$ cat src/rtl/regbank_seq_if.sv
// regbank_seq_if: command handshake and bank-control bundle for the
// register-bank sequencer.
//   cmd_valid/cmd_ready : command handshake (one command at a time)
//   cmd_op/dst/src      : operation and register or pair codes
//   hold                : freeze request from the control unit
//   src_sel/ext_sel     : internal-bus source select
//   reg_en              : one-hot register load enable (by register code)
//   busy/done/err       : execution status
// master drives commands (control unit); slave is the sequencer.
interface regbank_seq_if;
  logic       cmd_valid;
  logic       cmd_ready;
  logic [1:0] cmd_op;
  logic [2:0] cmd_dst;
  logic [2:0] cmd_src;
  logic       hold;
  logic [2:0] src_sel;
  logic       ext_sel;
  logic [7:0] reg_en;
  logic       busy;
  logic       done;
  logic       err;

  modport master (
    output cmd_valid, cmd_op, cmd_dst, cmd_src, hold,
    input  cmd_ready, src_sel, ext_sel, reg_en, busy, done, err
  );

  modport slave (
    input  cmd_valid, cmd_op, cmd_dst, cmd_src, hold,
    output cmd_ready, src_sel, ext_sel, reg_en, busy, done, err
  );
endinterface

$ cat src/rtl/regbank_seq.sv
// regbank_seq: turns one register-transfer command (MOV, LOAD, XCHG, MOVP)
// into a per-cycle schedule for the 8085 register bank's shared 8-bit bus.
// Ports:
//   clk   : clock, rising edge
//   rst_n : asynchronous active-low reset
//   bus   : regbank_seq_if.slave (command handshake, hold, bus select,
//           one-hot load enables, busy/done/err)
// TMP_IDX is the register code of the W temporary used by XCHG.
module regbank_seq #(
  parameter logic [2:0] TMP_IDX = 3'd6
) (
  input  logic         clk,
  input  logic         rst_n,
  regbank_seq_if.slave bus
);

  localparam logic [1:0] OP_MOV  = 2'b00;
  localparam logic [1:0] OP_LOAD = 2'b01;
  localparam logic [1:0] OP_XCHG = 2'b10;
  localparam logic [2:0] R_D = 3'd2;
  localparam logic [2:0] R_E = 3'd3;
  localparam logic [2:0] R_H = 3'd4;
  localparam logic [2:0] R_L = 3'd5;

  typedef enum logic [3:0] {
    S_IDLE, S_MOV, S_LOAD,
    S_X0, S_X1, S_X2, S_X3, S_X4, S_X5,
    S_PH, S_PL, S_ERR
  } state_t;

  state_t     state;
  state_t     nxt;
  logic [2:0] nxt_src;
  logic [2:0] dst_q;
  logic [2:0] src_q;
  logic [7:0] en;
  logic       fin;

  // Code 6 (M) is not a bank register; pair code 11 has no register pair.
  function automatic logic cmd_illegal(input logic [1:0] op,
                                       input logic [2:0] dst,
                                       input logic [2:0] src);
    case (op)
      OP_MOV:  return (dst == 3'd6) || (src == 3'd6);
      OP_LOAD: return (dst == 3'd6);
      OP_XCHG: return 1'b0;
      default: return (dst[1:0] == 2'b11) || (src[1:0] == 2'b11);
    endcase
  endfunction

  function automatic state_t next_state(input state_t s, input logic valid,
                                        input logic [1:0] op,
                                        input logic [2:0] dst,
                                        input logic [2:0] src);
    state_t n;
    n = S_IDLE;
    case (s)
      S_IDLE:
        if (!valid)                      n = S_IDLE;
        else if (cmd_illegal(op, dst, src)) n = S_ERR;
        else begin
          case (op)
            OP_MOV:  n = S_MOV;
            OP_LOAD: n = S_LOAD;
            OP_XCHG: n = S_X0;
            default: n = S_PH;
          endcase
        end
      S_X0:    n = S_X1;
      S_X1:    n = S_X2;
      S_X2:    n = S_X3;
      S_X3:    n = S_X4;
      S_X4:    n = S_X5;
      S_PH:    n = S_PL;
      default: n = S_IDLE;
    endcase
    return n;
  endfunction

  // Bus source for a step. XCHG routes D/H and E/L through W; MOVP maps
  // pair p to high register 2p and low register 2p+1.
  function automatic logic [2:0] step_src(input state_t s, input logic [2:0] src);
    case (s)
      S_MOV:       return src;
      S_X0:        return R_D;
      S_X1:        return R_H;
      S_X2, S_X5:  return TMP_IDX;
      S_X3:        return R_E;
      S_X4:        return R_L;
      S_PH:        return {src[1:0], 1'b0};
      S_PL:        return {src[1:0], 1'b1};
      default:     return 3'd0;
    endcase
  endfunction

  always_comb begin
    nxt     = next_state(state, bus.cmd_valid, bus.cmd_op, bus.cmd_dst, bus.cmd_src);
    nxt_src = step_src(nxt, (state == S_IDLE) ? bus.cmd_src : src_q);
  end

  // Bus-select outputs are registered from the upcoming state so they are
  // stable for the whole step; hold freezes state and these outputs together.
  always_ff @(posedge clk or negedge rst_n) begin
    if (!rst_n) begin
      state       <= S_IDLE;
      dst_q       <= 3'd0;
      src_q       <= 3'd0;
      bus.src_sel <= 3'd0;
      bus.ext_sel <= 1'b0;
      bus.busy    <= 1'b0;
    end else if (!bus.hold) begin
      if (state == S_IDLE && bus.cmd_valid) begin
        dst_q <= bus.cmd_dst;
        src_q <= bus.cmd_src;
      end
      state       <= nxt;
      bus.src_sel <= nxt_src;
      bus.ext_sel <= (nxt == S_LOAD);
      bus.busy    <= (nxt != S_IDLE);
    end
  end

  // Step decode: at most one enable bit per state; fin marks the last step.
  always_comb begin
    en  = 8'h00;
    fin = 1'b0;
    case (state)
      S_MOV, S_LOAD: begin en[dst_q] = 1'b1; fin = 1'b1; end
      S_X0, S_X3:    en[TMP_IDX] = 1'b1;
      S_X1:          en[R_D] = 1'b1;
      S_X2:          en[R_H] = 1'b1;
      S_X4:          en[R_E] = 1'b1;
      S_X5:          begin en[R_L] = 1'b1; fin = 1'b1; end
      S_PH:          en[{dst_q[1:0], 1'b0}] = 1'b1;
      S_PL:          begin en[{dst_q[1:0], 1'b1}] = 1'b1; fin = 1'b1; end
      S_ERR:         fin = 1'b1;
      default:       ;
    endcase
  end

  assign bus.reg_en    = bus.hold ? 8'h00 : en;
  assign bus.done      = fin && !bus.hold;
  assign bus.err       = (state == S_ERR) && !bus.hold;
  assign bus.cmd_ready = rst_n && (state == S_IDLE) && !bus.hold;

endmodule
$ cat src/flat_wrapper.sv
// flat-port wrapper written by rule: the top's interface ports become plain ports
module regbank_seq_flat 
#(
  parameter logic [2:0] TMP_IDX = 3'd6
)
  (clk, rst_n, bus_cmd_valid, bus_cmd_op, bus_cmd_dst, bus_cmd_src, bus_hold, bus_cmd_ready, bus_src_sel, bus_ext_sel, bus_reg_en, bus_busy, bus_done, bus_err);
  regbank_seq_if bus_i ();
  input  logic clk;
  input  logic rst_n;
  input wire logic [$bits(bus_i.cmd_valid)-1:0] bus_cmd_valid;
  input wire logic [$bits(bus_i.cmd_op)-1:0] bus_cmd_op;
  input wire logic [$bits(bus_i.cmd_dst)-1:0] bus_cmd_dst;
  input wire logic [$bits(bus_i.cmd_src)-1:0] bus_cmd_src;
  input wire logic [$bits(bus_i.hold)-1:0] bus_hold;
  output wire logic [$bits(bus_i.cmd_ready)-1:0] bus_cmd_ready;
  output wire logic [$bits(bus_i.src_sel)-1:0] bus_src_sel;
  output wire logic [$bits(bus_i.ext_sel)-1:0] bus_ext_sel;
  output wire logic [$bits(bus_i.reg_en)-1:0] bus_reg_en;
  output wire logic [$bits(bus_i.busy)-1:0] bus_busy;
  output wire logic [$bits(bus_i.done)-1:0] bus_done;
  output wire logic [$bits(bus_i.err)-1:0] bus_err;
  assign bus_i.cmd_valid = bus_cmd_valid;
  assign bus_i.cmd_op = bus_cmd_op;
  assign bus_i.cmd_dst = bus_cmd_dst;
  assign bus_i.cmd_src = bus_cmd_src;
  assign bus_i.hold = bus_hold;
  assign bus_cmd_ready = bus_i.cmd_ready;
  assign bus_src_sel = bus_i.src_sel;
  assign bus_ext_sel = bus_i.ext_sel;
  assign bus_reg_en = bus_i.reg_en;
  assign bus_busy = bus_i.busy;
  assign bus_done = bus_i.done;
  assign bus_err = bus_i.err;
  regbank_seq #(.TMP_IDX(TMP_IDX)) u_core (.clk(clk), .rst_n(rst_n), .bus(bus_i));
endmodule
$ cat config.mk
export PLATFORM = ihp-sg13g2
export DESIGN_NAME = regbank_seq_flat
export DESIGN_NICKNAME = d
export VERILOG_FILES = /design/src/rtl/regbank_seq_if.sv /design/src/rtl/regbank_seq.sv /design/src/flat_wrapper.sv
export SDC_FILE = /design/constraint.sdc
export NUM_CORES = 1
export LEC_CHECK = 0
export ABC_AREA = 1
export BUFFER_PORTS_ARGS = -buffer_cell sg13g2_buf_2
export CAP_MARGIN = 20
export CORE_AREA = 20 20 83 86
export DETAILED_ROUTE_END_ITERATION = 10
export DIE_AREA = 0 0 103 106
export PLACE_DENSITY = 0.76
export SLEW_MARGIN = 20
export SYNTH_ARGS = -nofsm -noshare
export SYNTH_HDL_FRONTEND = slang
export SYNTH_SLANG_ARGS = --single-unit
export TNS_END_PERCENT = 100
$ cat constraint.sdc
create_clock -name clk -period 2.8 [get_ports clk]
set_input_delay 0.42 -clock clk [delete_from_list [all_inputs] [get_ports clk]]
set_output_delay 0.42 -clock clk [all_outputs]
set_load 0.01 [all_outputs]
## Word-level counts from Yosys, hierarchy flattened

Cells that the tools add are included.

- Memories kept: 0
- Bits in latches: 0
- Logic and storage cells: 83
- Input port bits: 12
- Output and inout bits: 16
- Flip-flop bits (word level): 15
- Bits in writable memories: 0
- Memory bits (read-only): 0

- Div/mod/pow operators: 0
- Reductions and logical operators: 19
- Magnitude comparators: 6
- Shift operators: 0
- Bitwise gates (word level): 1
- $add $sub $neg: 0
- Multiply operators: 0
- Eq/ne operators: 27
- Muxes and demuxes: 24

Operator list:

| kind | number |
|---|---|
| == test 4 x 3 -> 1 bit, second input constant | 8 |
| == test 4 bit, second input constant | 7 |
| case mux 4 bit (7 select lines) | 1 |
| case mux 3 bit (8 select lines) | 1 |
| case mux 1 bit (3 select lines) | 6 |
| == test 4 x 2 -> 1 bit, second input constant | 4 |
| < comparator 3 x 4 -> 1 bit, second input constant | 3 |
| case mux 4 bit (3 select lines) | 1 |
| >= comparator 3 x 1 -> 1 bit, second input constant | 3 |
| == test 4 x 1 -> 1 bit, second input constant | 2 |
| logical AND 1 bit | 8 |
| two-way mux 4 bit | 2 |
| two-way mux 8 bit | 1 |
| == test 2 bit, second input constant | 3 |
| == test 3 bit, second input constant | 2 |
| two-way mux 1 bit | 6 |
| case mux 2 bit (3 select lines) | 1 |
| OR reduction 2 bit | 3 |
| OR reduction 5 bit | 1 |
| demux 1 bit (select 2 bit) | 2 |
| logical NOT 4 bit | 1 |
| nonzero test 4 bit | 1 |
| demux 1 bit (select 3 bit) | 1 |
| two-way mux 3 bit | 1 |
| 7 further kinds | 8 |

## Longest topological paths before layout

Gate-level depths: netlist of the first run.

- Word-level depth: 11
- Gate-level depth with buffers: 10
- Gate-level depth less buffers: 10

## Worst setup path after synthesis of the first run

OpenSTA, ideal clock, no wires.

- Kind: reg2out
- Start: register u_core.state[3]
- End: output bus_reg_en[6]
- Cell stages (with the launch flop): 9
- Data arrival time: 0.886 ns
- Buffers on the path: 0
- Path slack: 1.494 ns
- Cell sequence: dfrbpq_1 > inv_1 > nor2_1 > inv_1 > nor2_1 > inv_1 > nor3_1 > a221oi_1 > a21oi_1

- Word-level cells in the longest chain between the ends: 4
- Elaborated cells on any way between the ends: 9

Ends and longest elaborated chain:

| what | RTL line | RTL |
|---|---|---|
| start: declaration | regbank_seq.sv:31 | `state_t state;` |
| start signal: assignment | regbank_seq.sv:116 | `state <= nxt;` |
| == test 4 x 1 -> 1 bit (tied with other cells) | regbank_seq.sv:127 | `case (state)` |
| OR reduction 2 bit | regbank_seq.sv:127 |  |
| case mux 1 bit (3 select lines) * | regbank_seq.sv:127 |  |
| two-way mux 8 bit * | regbank_seq.sv:141 | `assign bus.reg_en = bus.hold ? 8'h00 : en;` |
| end: declaration | flat_wrapper.sv:18 | `output wire logic [$bits(bus_i.reg_en)-1:0] bus_reg_en;` |

Every way passes the cells marked *; elsewhere a longest branch is shown, timed or not.

## Worst setup path in the final report of the first run

Same ends and word-level chain as after synthesis.

==> results of run 1 <==
power breakdown:
| part | internal, W | switching [W] |
|---|---|---|
| registers | 0.000415 | 0.0000463 |
| clock network | 0.0000363 | 0.0000488 |
| logic | 0.000135 | 0.000257 |
| total | 0.000586 | 0.000352 |
final timing paths:
| kind | start | endpoint | slack, ns | cells past startpoint |
|---|---|---|---|---|
| max | u_core.state[3] | bus_reg_en[6] | 1.01 | 9 |
| min in group asynchronous | rst_n | u_core.bus.busy | 0.65 | 2 |
| min reg2reg | u_core.bus.ext_sel | u_core.bus.ext_sel | 0.29 | 2 |
| max in group asynchronous | rst_n | u_core.src_q[0] | 1.85 | 3 |
| min | u_core.bus.ext_sel | u_core.bus.ext_sel | 0.29 | 2 |
| max reg2reg | u_core.state[3] | u_core.bus.src_sel[2] | 1.24 | 9 |
registers in the layout, indices dropped and copies added, names as in the netlist:
| signal | cells |
|---|---|
| u_core.state | 4 |
| u_core.bus.src_sel | 3 |
| u_core.dst_q | 3 |
| u_core.src_q | 3 |
| u_core.bus.busy | 1 |
| u_core.bus.ext_sel | 1 |
kinds of logic (layout without fill, tap and decap cells):
logic type	after synthesis	count (layout)	synth area share
flip-flops	15	15	0.365
buffers and inverters	31	67	0.0919
AO/OA/AOI/OAI	37	37	0.177
AND/OR/NAND/NOR	91	91	0.366
through the flow:
stage / setup slack (ns) / cell area [µm²] / power, W
3_5_place_dp: 1.23 / 2270 / 0.000849
6_report: 1.01 / 2320 / 0.000938
5_1_grt: 0.830 / 2320 / 0.000998
2_1_floorplan: 1.49 / 2010 / 0.000723
3_3_place_gp: 1.25 / 2270 / 0.000837
4_1_cts: 1.01 / 2320 / 0.000935
critical path: cells and delay by family, from the launching register on:
kind            cells  cell delay, ns
flops               1            0.23
compound gates      2            0.15
simple gates        3            0.45
buf+inv             4            0.35
Yosys cell counts:
cell      number
nand3_1       17
buf_4          1
nor2b_1        2
nor3_1         4
inv_1         26
a221oi_1       2
nor2_1        29
a22oi_1        3
a21oi_2        1
nand2b_1       1
inv_2          1
a21oi_1       21
nor2_2         2
dfrbpq_1      15
o21ai_1       10
nand4_1        3
nor2b_2        1
and2_1         1
nand2_1       29
buf_1          3
nand2_2        2
area by class of cell:
| cell class | instances | area share |
|---|---|---|
| clock buffers | 5 | 0.0195 |
| clock inverters | 1 | 0.00234 |
| inverters | 27 | 0.0640 |
| multi-input cells | 128 | 0.471 |
| flip-flops and latches | 15 | 0.316 |
| repair buffers | 34 | 0.127 |
per-layer routing:
| metal | up-vias | share of wire |
|---|---|---|
| Metal1 | 655 | - |
| Metal2 | 559 | 0.54 |
| Metal3 | 57 | 0.40 |
| Metal4 | 0 | 0.060 |
| Metal5 | - | 0 |
==> results.ini, run 1 <==
[clock_network]
ctsHoldBuffers=0
ctsRootBufferMaster=buf_2
clock_sinks=15
cts_max_path_buffers=2
clk_latency_ns=0.19
numCtsBuffers=5
cts.clk_slew.worst_paths_ns=0.05
cts_setup_buffers=0
post_cts_resized=0
htree_num_levels=2
cts_tree=built

[flow_run]
maxCapViolations=0

[outcome]
outcome=finished clean

[power]
power_density_nw_per_um2=403
ir_worst_vdd_v=0.00297
leakagePower_nw=97.1

[sta]
finalSetupTns_ns=0
drv_fanout=0
max_freq_mhz=558
max_slew.worst_pin.slew_ns=0.366
fin_skew_ns=0.00416
slew_headroom=0.854
fin_crit_ns=1.79
finalHoldViolCount=0
post-route-period-util=0.640
drv_slew=0
timing.hold.ws_ns=0.290
rsz0062_at_grt=false
setup_viol=0

[global_route]
grt_util_metal4=0.00138
grt_pass1_vias=1247
track_usage=0.0606
grt_pass1_wl_um=7300
grt_max_degree=9
antenna_found_initial=0
use_metal3=0.0899
grt-busiest-layer=Metal2
grt.metal2_usage=0.162
overflow=0

[logic_synthesis]
synth-seq-cells=15
synth_top_cell_by_area=dfrbpq_1
yosys-top-cells-area=dfrbpq_1 (36%), nand2_1 (10%), nor2_1 (10%)
yosys_warnings=1
synth_seq_area_share=0.365
synth.distinct_cells=21
syn_inst=174
syn_nets=186
netlist.area_leader.share=0.365
avgSynthCellArea_um2=11.6
synthesis.area_um2=2010

[setup_path]
cp.arrival_ns=1.37
startpoint_type=register
crit_path_cell_trace=inv_1 > nor2_1 > inv_1 > nor2_1 > inv_1 > nor3_1 > a221oi_1 > a21oi_1 > buf_2
required_ns=2.38
slowest_delay_ns=0.23
cpMostUsedCell=inv_1
cp_slowest_cell=dfrbpq_1
cp_max_fo=5
criticalPathCategory=register to output pin
endpoint_kind=output pin

[final_layout]
multi_input_area_um2=1090
mostFrequentLayoutCells=buf_2 (32), nor2_1 (29), nand2_1 (29), inv_1 (27), a21oi_1 (21)
drive_gt1_frac=0.186
fillers=226
stdcell_count=210
area_growth_pct=15.4
finish.net_count=223
antenna_cells=0
utilization=0.616
regArea_um2=735
mostFrequentLayoutCell=buf_2

[placed_design]
io_buffers=27
dpl.hpwl_um=3590
gp_congestion=0.509
place_inst=204

[die]
pin_count=28
die_width_um=103
dieArea_um2=10900
core.rowCount=16
core_um2=3770
start_util=0.534
taps=0
die-height_um=106

[worst_hold_path]
hp-class=register to register

[detailed_routing]
ant_nets=0
drt-pass1-iter-count=4
via_count=1271
dr_wl_metal4_um=260
drtIter0Drc=94
drc=0
viasPerCell=6.05
wl_metal3_um=1760
wl_metal2_um=2340
wire_per_inst_um=20.8
wirelength_um=4360

(Power assumes the default switching activity.)
==> run 2, diff against run 1 <==
--- a/config.mk
+++ b/config.mk
@@ -8,10 +8,10 @@
 export ABC_AREA = 1
 export BUFFER_PORTS_ARGS = -buffer_cell sg13g2_buf_2
 export CAP_MARGIN = 20
-export CORE_AREA = 20 20 83 86
+export CORE_MARGIN = 20
+export CORE_UTILIZATION = 49
 export DETAILED_ROUTE_END_ITERATION = 10
-export DIE_AREA = 0 0 103 106
-export PLACE_DENSITY = 0.76
+export PLACE_DENSITY = 0.75
 export SLEW_MARGIN = 20
 export SYNTH_ARGS = -nofsm -noshare
 export SYNTH_HDL_FRONTEND = slang
==> constraint.sdc (replaced) <==
create_clock -name clk -period 1.61 [get_ports clk]
set_input_delay 0.2415 -clock clk [delete_from_list [all_inputs] [get_ports clk]]
set_output_delay 0.2415 -clock clk [all_outputs]
set_load 0.01 [all_outputs]
==> results.ini, run 2 (synthesis gave the netlist of run 1 again) <==
[outcome]
outcome=finished clean

[detailed_routing]
ant_nets=0
wirelength_um=4420
drt-pass1-iter-count=4
wire_per_inst_um=21.0
drc=0
drtIter0Drc=114
via_count=1223
viasPerCell=5.82

[setup_path]
required_ns=1.37
r2r-start=u_core.state[2]
endpoint_kind=output pin
rrSetupSlack_ns=0.35
startpoint_type=register
criticalPathCategory=register to output pin
cp.arrival_ns=1.28
startpoint=u_core.state[0]
cp_max_fo=5

[die]
start_util=0.522
core.rowCount=16
die-height_um=104
die_width_um=104
dieArea_um2=10800
core_um2=3860
pin_count=28
taps=0

[global_route]
overflow=0
grt_max_degree=9
grt_pass1_vias=1172
antenna_found_initial=0
track_usage=0.0600
grt_pass1_wl_um=7090

[final_layout]
fin_area_um2=2340
drive_gt1_frac=0.210
top_register=u_core.state
mostFrequentLayoutCell=buf_2
finish.net_count=223
mostFrequentLayoutCells=buf_2 (32), nand2_1 (28), inv_1 (27), nor2_1 (25), a21oi_1 (21)
largest_reg_flops=4
area_growth_pct=16.3
antenna_cells=0
utilization=0.607

[sta]
drv_fanout=0
post-route-period-util=0.944
fin_crit_ns=1.52
finalSetupTns_ns=0
max_slew.worst_pin.slew_ns=0.233
drv_slew=0
finalHoldViolCount=0
max_freq_mhz=658
slew_headroom=0.907
fin_skew_ns=0.00715
setup_slack_ns=0.0909
setup_viol=0

[power]
power_density_nw_per_um2=701
ir_worst_vdd_v=0.00727
leakagePower_nw=102
fin_total_pwr_w=0.00164

[placed_design]
dpl.hpwl_um=3650
gp_congestion=0.509
place_ws_ns=0.246
io_buffers=27
place_area_um2=2270

[clock_network]
cts_setup_buffers=0
cts_max_path_buffers=2
ctsRootBufferMaster=buf_2
cts_tree=built
numCtsBuffers=5
cts.clk_slew.worst_paths_ns=0.05
htree_num_levels=2
clk_latency_ns=0.19
clock_sinks=15

[worst_hold_path]
hp-class=primary input to register
min-delay-start=bus_cmd_dst[2]

[flow_run]
maxCapViolations=0

-- run 2: cell count changes in the layout (fill, tap and decap cells not counted) --
cell and change:
nor2_1 -4, nor2_2 +4, nand2_1 -1, nand2_2 +1
-- run 2: worst max-delay path, stage by stage (launching register included) --
cell      delay (ns)
dfrbpq_1        0.23
inv_2           0.07
nor2_1          0.10
inv_1           0.10
nand2_1         0.10
nand2_2         0.09
nor2_2          0.11
nand4_1         0.12
o21ai_1         0.06
buf_2           0.11
-- run 2: where the power goes --
part	total [W]	switching [W]	internal [W]
logic	0.000686	0.000446	0.000241
clock network	0.000153	0.0000893	0.0000633
registers	0.000802	0.0000811	0.000721
total	0.00164	0.000616	0.00102
-- run 2: path summary, 6_finish.rpt --
check	end	cells past startpoint
max	bus_reg_en[1]	9
min	u_core.dst_q[2]	3
max reg2reg	u_core.bus.src_sel[2]	9
min reg2reg	u_core.src_q[0]	2
max in group asynchronous	u_core.src_q[1]	3
min in group asynchronous	u_core.state[0]	2
-- run 2: area by class of cell --
class	count	area (µm²)
clock buffers	5	45.4
repair buffers	34	296
flip-flops and latches	15	735
inverters	27	149
fillers	235	1520
clock inverters	1	5.44
multi-input cells	128	1110
-- run 2: layer usage --
layer	routed length, µm	track usage	vias up
Metal5	0	0	-
Metal4	224	0.00273	0
Metal3	1810	0.0858	38
Metal2	2380	0.163	534
Metal1	-	-	651
-- run 2: per-stage QoR --
stage | hold slack, ns | instances
floorplan | 0.268 | 174
global placement | 0.277 | 204
detailed placement | 0.282 | 204
CTS | 0.228 | 210
global route | 0.219 | 210
finish | 0.231 | 210
-- run 2: timing repair --
item | in CTS | in global routing
hold endpoints to repair | 0 | 0
setup endpoints to repair | 0 | 7
hold buffers | 0 | 0
gates resized for setup | 0 | 5
==> run 3, diff against run 2 <==
--- a/config.mk
+++ b/config.mk
@@ -6,7 +6,7 @@
 export NUM_CORES = 1
 export LEC_CHECK = 0
 export ABC_AREA = 1
-export BUFFER_PORTS_ARGS = -buffer_cell sg13g2_buf_2
+export BUFFER_PORTS_ARGS = -buffer_cell sg13g2_buf_4
 export CAP_MARGIN = 20
 export CORE_MARGIN = 20
 export CORE_UTILIZATION = 49
==> results.ini, run 3 (synthesis gave the netlist of run 1 again) <==
[detailed_routing]
ant_nets=0
via_count=1285
wire_per_inst_um=21.3
drtIter0Drc=71
drt-pass1-iter-count=5
viasPerCell=6.03
wirelength_um=4540
drc=0

[clock_network]
numCtsBuffers=5
cts_max_path_buffers=2
ctsHoldBuffers=0
htree_num_levels=2
ctsRootBufferMaster=buf_2
cts.clk_slew.worst_paths_ns=0.06
cts_tree=built
clk_latency_ns=0.19
clock_sinks=15

[final_layout]
mostFrequentLayoutCells=nand2_1 (28), buf_4 (27), inv_1 (26), nor2_1 (25), a21oi_1 (21)
largest_reg_flops=4
fin_area_um2=2510
antenna_cells=0
finish.net_count=226
area_growth_pct=24.8
top_register=u_core.state
mostFrequentLayoutCell=nand2_1
drive_gt1_frac=0.211
regArea_um2=735
stdcell_count=213
multi_input_area_um2=1110
fillers=213

[sta]
setup_viol=0
max_slew.worst_pin.slew_ns=0.250
finalHoldViolCount=0
fin_skew_ns=0.00915
max_freq_mhz=667
drv_slew=0
slew_headroom=0.900
fin_crit_ns=1.50
timing.hold.ws_ns=0.230
post-route-period-util=0.931
drv_fanout=0
finalSetupTns_ns=0

[setup_path]
r2r-end=u_core.bus.src_sel[2]
r2r_cells=9
endpoint=bus_reg_en[2]
startpoint_type=register
startpoint=u_core.state[0]
path_buf_inv=4
endpoint_kind=output pin
r2r-start=u_core.state[2]
cp.arrival_ns=1.26
required_ns=1.37
cp_max_fo=5
crit_family=simple AND/OR/NAND/NOR gates
cp.depth=10
rrSetupSlack_ns=0.34
criticalPathCategory=register to output pin
cp_slowest_cell=dfrbpq_1
slowest_delay_ns=0.23
crit_path_cell_trace=inv_2 > nor2_1 > inv_2 > nor2_2 > buf_1 > nand2_1 > nor2_1 > a21oi_1 > a21oi_1 > buf_4

[flow_run]
maxCapViolations=0

[placed_design]
dpl.hpwl_um=3680
place_inst=204
place_area_um2=2420
io_buffers=27
gp_congestion=0.510

[global_route]
antenna_found_initial=0
grt_pass1_vias=1249
grt_pass1_wl_um=7410
overflow=0
grt_max_degree=9
track_usage=0.0618

[worst_hold_path]
min-delay-start=bus_cmd_dst[2]
hp-class=primary input to register

[power]
power_frac_clock=0.087
switching_share=0.370
combPwrFrac=0.441
ir_worst_vdd_v=0.0103
power_frac_seq=0.472
leakagePower_nw=97.5
switching_power_w=0.000631
power_density_nw_per_um2=679
p_int_w=0.00108

[die]
pin_count=28
dieArea_um2=10800
die_width_um=104
core.rowCount=16
core_um2=3860
taps=0
die-height_um=104
start_util=0.522

[outcome]
outcome=finished clean

==> run 3: cell types whose count changed in the layout (fill, tap and decap cells not counted), sizes merged <==
cell / change
buf: +3
==> run 3: power by group through the flow <==
stage               combinational [W]  sequential (W)  clock, W
global placement             0.000710        0.000806         0
finish                       0.000752        0.000806  0.000149
detailed placement           0.000727        0.000812         0
global route                 0.000838        0.000820  0.000172
CTS                          0.000732        0.000805  0.000157
floorplan                    0.000457        0.000801         0
==> run 3: area by class of cell <==
| type | count | share of cell area |
|---|---|---|
| Clock inverter | 1 | 0.00217 |
| Multi-Input combinational cell | 128 | 0.443 |
| Sequential cell | 15 | 0.292 |
| Clock buffer | 5 | 0.0181 |
| Timing Repair Buffer | 37 | 0.185 |
| Inverter | 27 | 0.0599 |
==> run 3: how the worst min path moves through the flow <==
stage                    endpoint  slack, ns  depth (start not counted)
2_1_floorplan     u_core.src_q[0]       0.27                          2
3_3_place_gp      u_core.src_q[1]       0.28                          2
3_5_place_dp   u_core.bus.ext_sel       0.28                          2
4_1_cts           u_core.dst_q[2]       0.22                          3
5_1_grt           u_core.dst_q[2]       0.21                          3
6_report          u_core.dst_q[2]       0.23                          3
==> run 3: worst reg2reg max path, stage by stage, from the launching register on <==
cell and delay (ns):
dfrbpq_1 0.23, nor2_2 0.15, nand3_1 0.17, nor2b_2 0.12, nand2_2 0.08, nand2_2 0.05
nand3_1 0.12, nor3_1 0.12, nor2b_1 0.06, a21oi_1 0.06
==> run 3: per-layer routing <==
layer | up-vias | global-route usage | wire length [µm]
Metal1 | 659 | - | -
Metal2 | 582 | 0.163 | 2350
Metal3 | 42 | 0.0938 | 1930
Metal4 | 2 | 0 | 248
Metal5 | - | 0 | 8
==> run 3: timing repair <==
item / CTS / global route
setup buffers: 0 / 3
setup endpoints to repair: 2 / 7
pin swaps: 0 / 2
resized for setup: 1 / 5
==> run 3: per-stage QoR <==
step | worst slack (ns) | power [W] | util
floorplan | 0.482 | 0.00126 | -
global placement | 0.226 | 0.00152 | 0.627
detailed placement | 0.191 | 0.00154 | 0.627
CTS | 0.0346 | 0.00169 | 0.641
global route | -0.0271 | 0.00183 | 0.651
finish | 0.111 | 0.00171 | 0.651
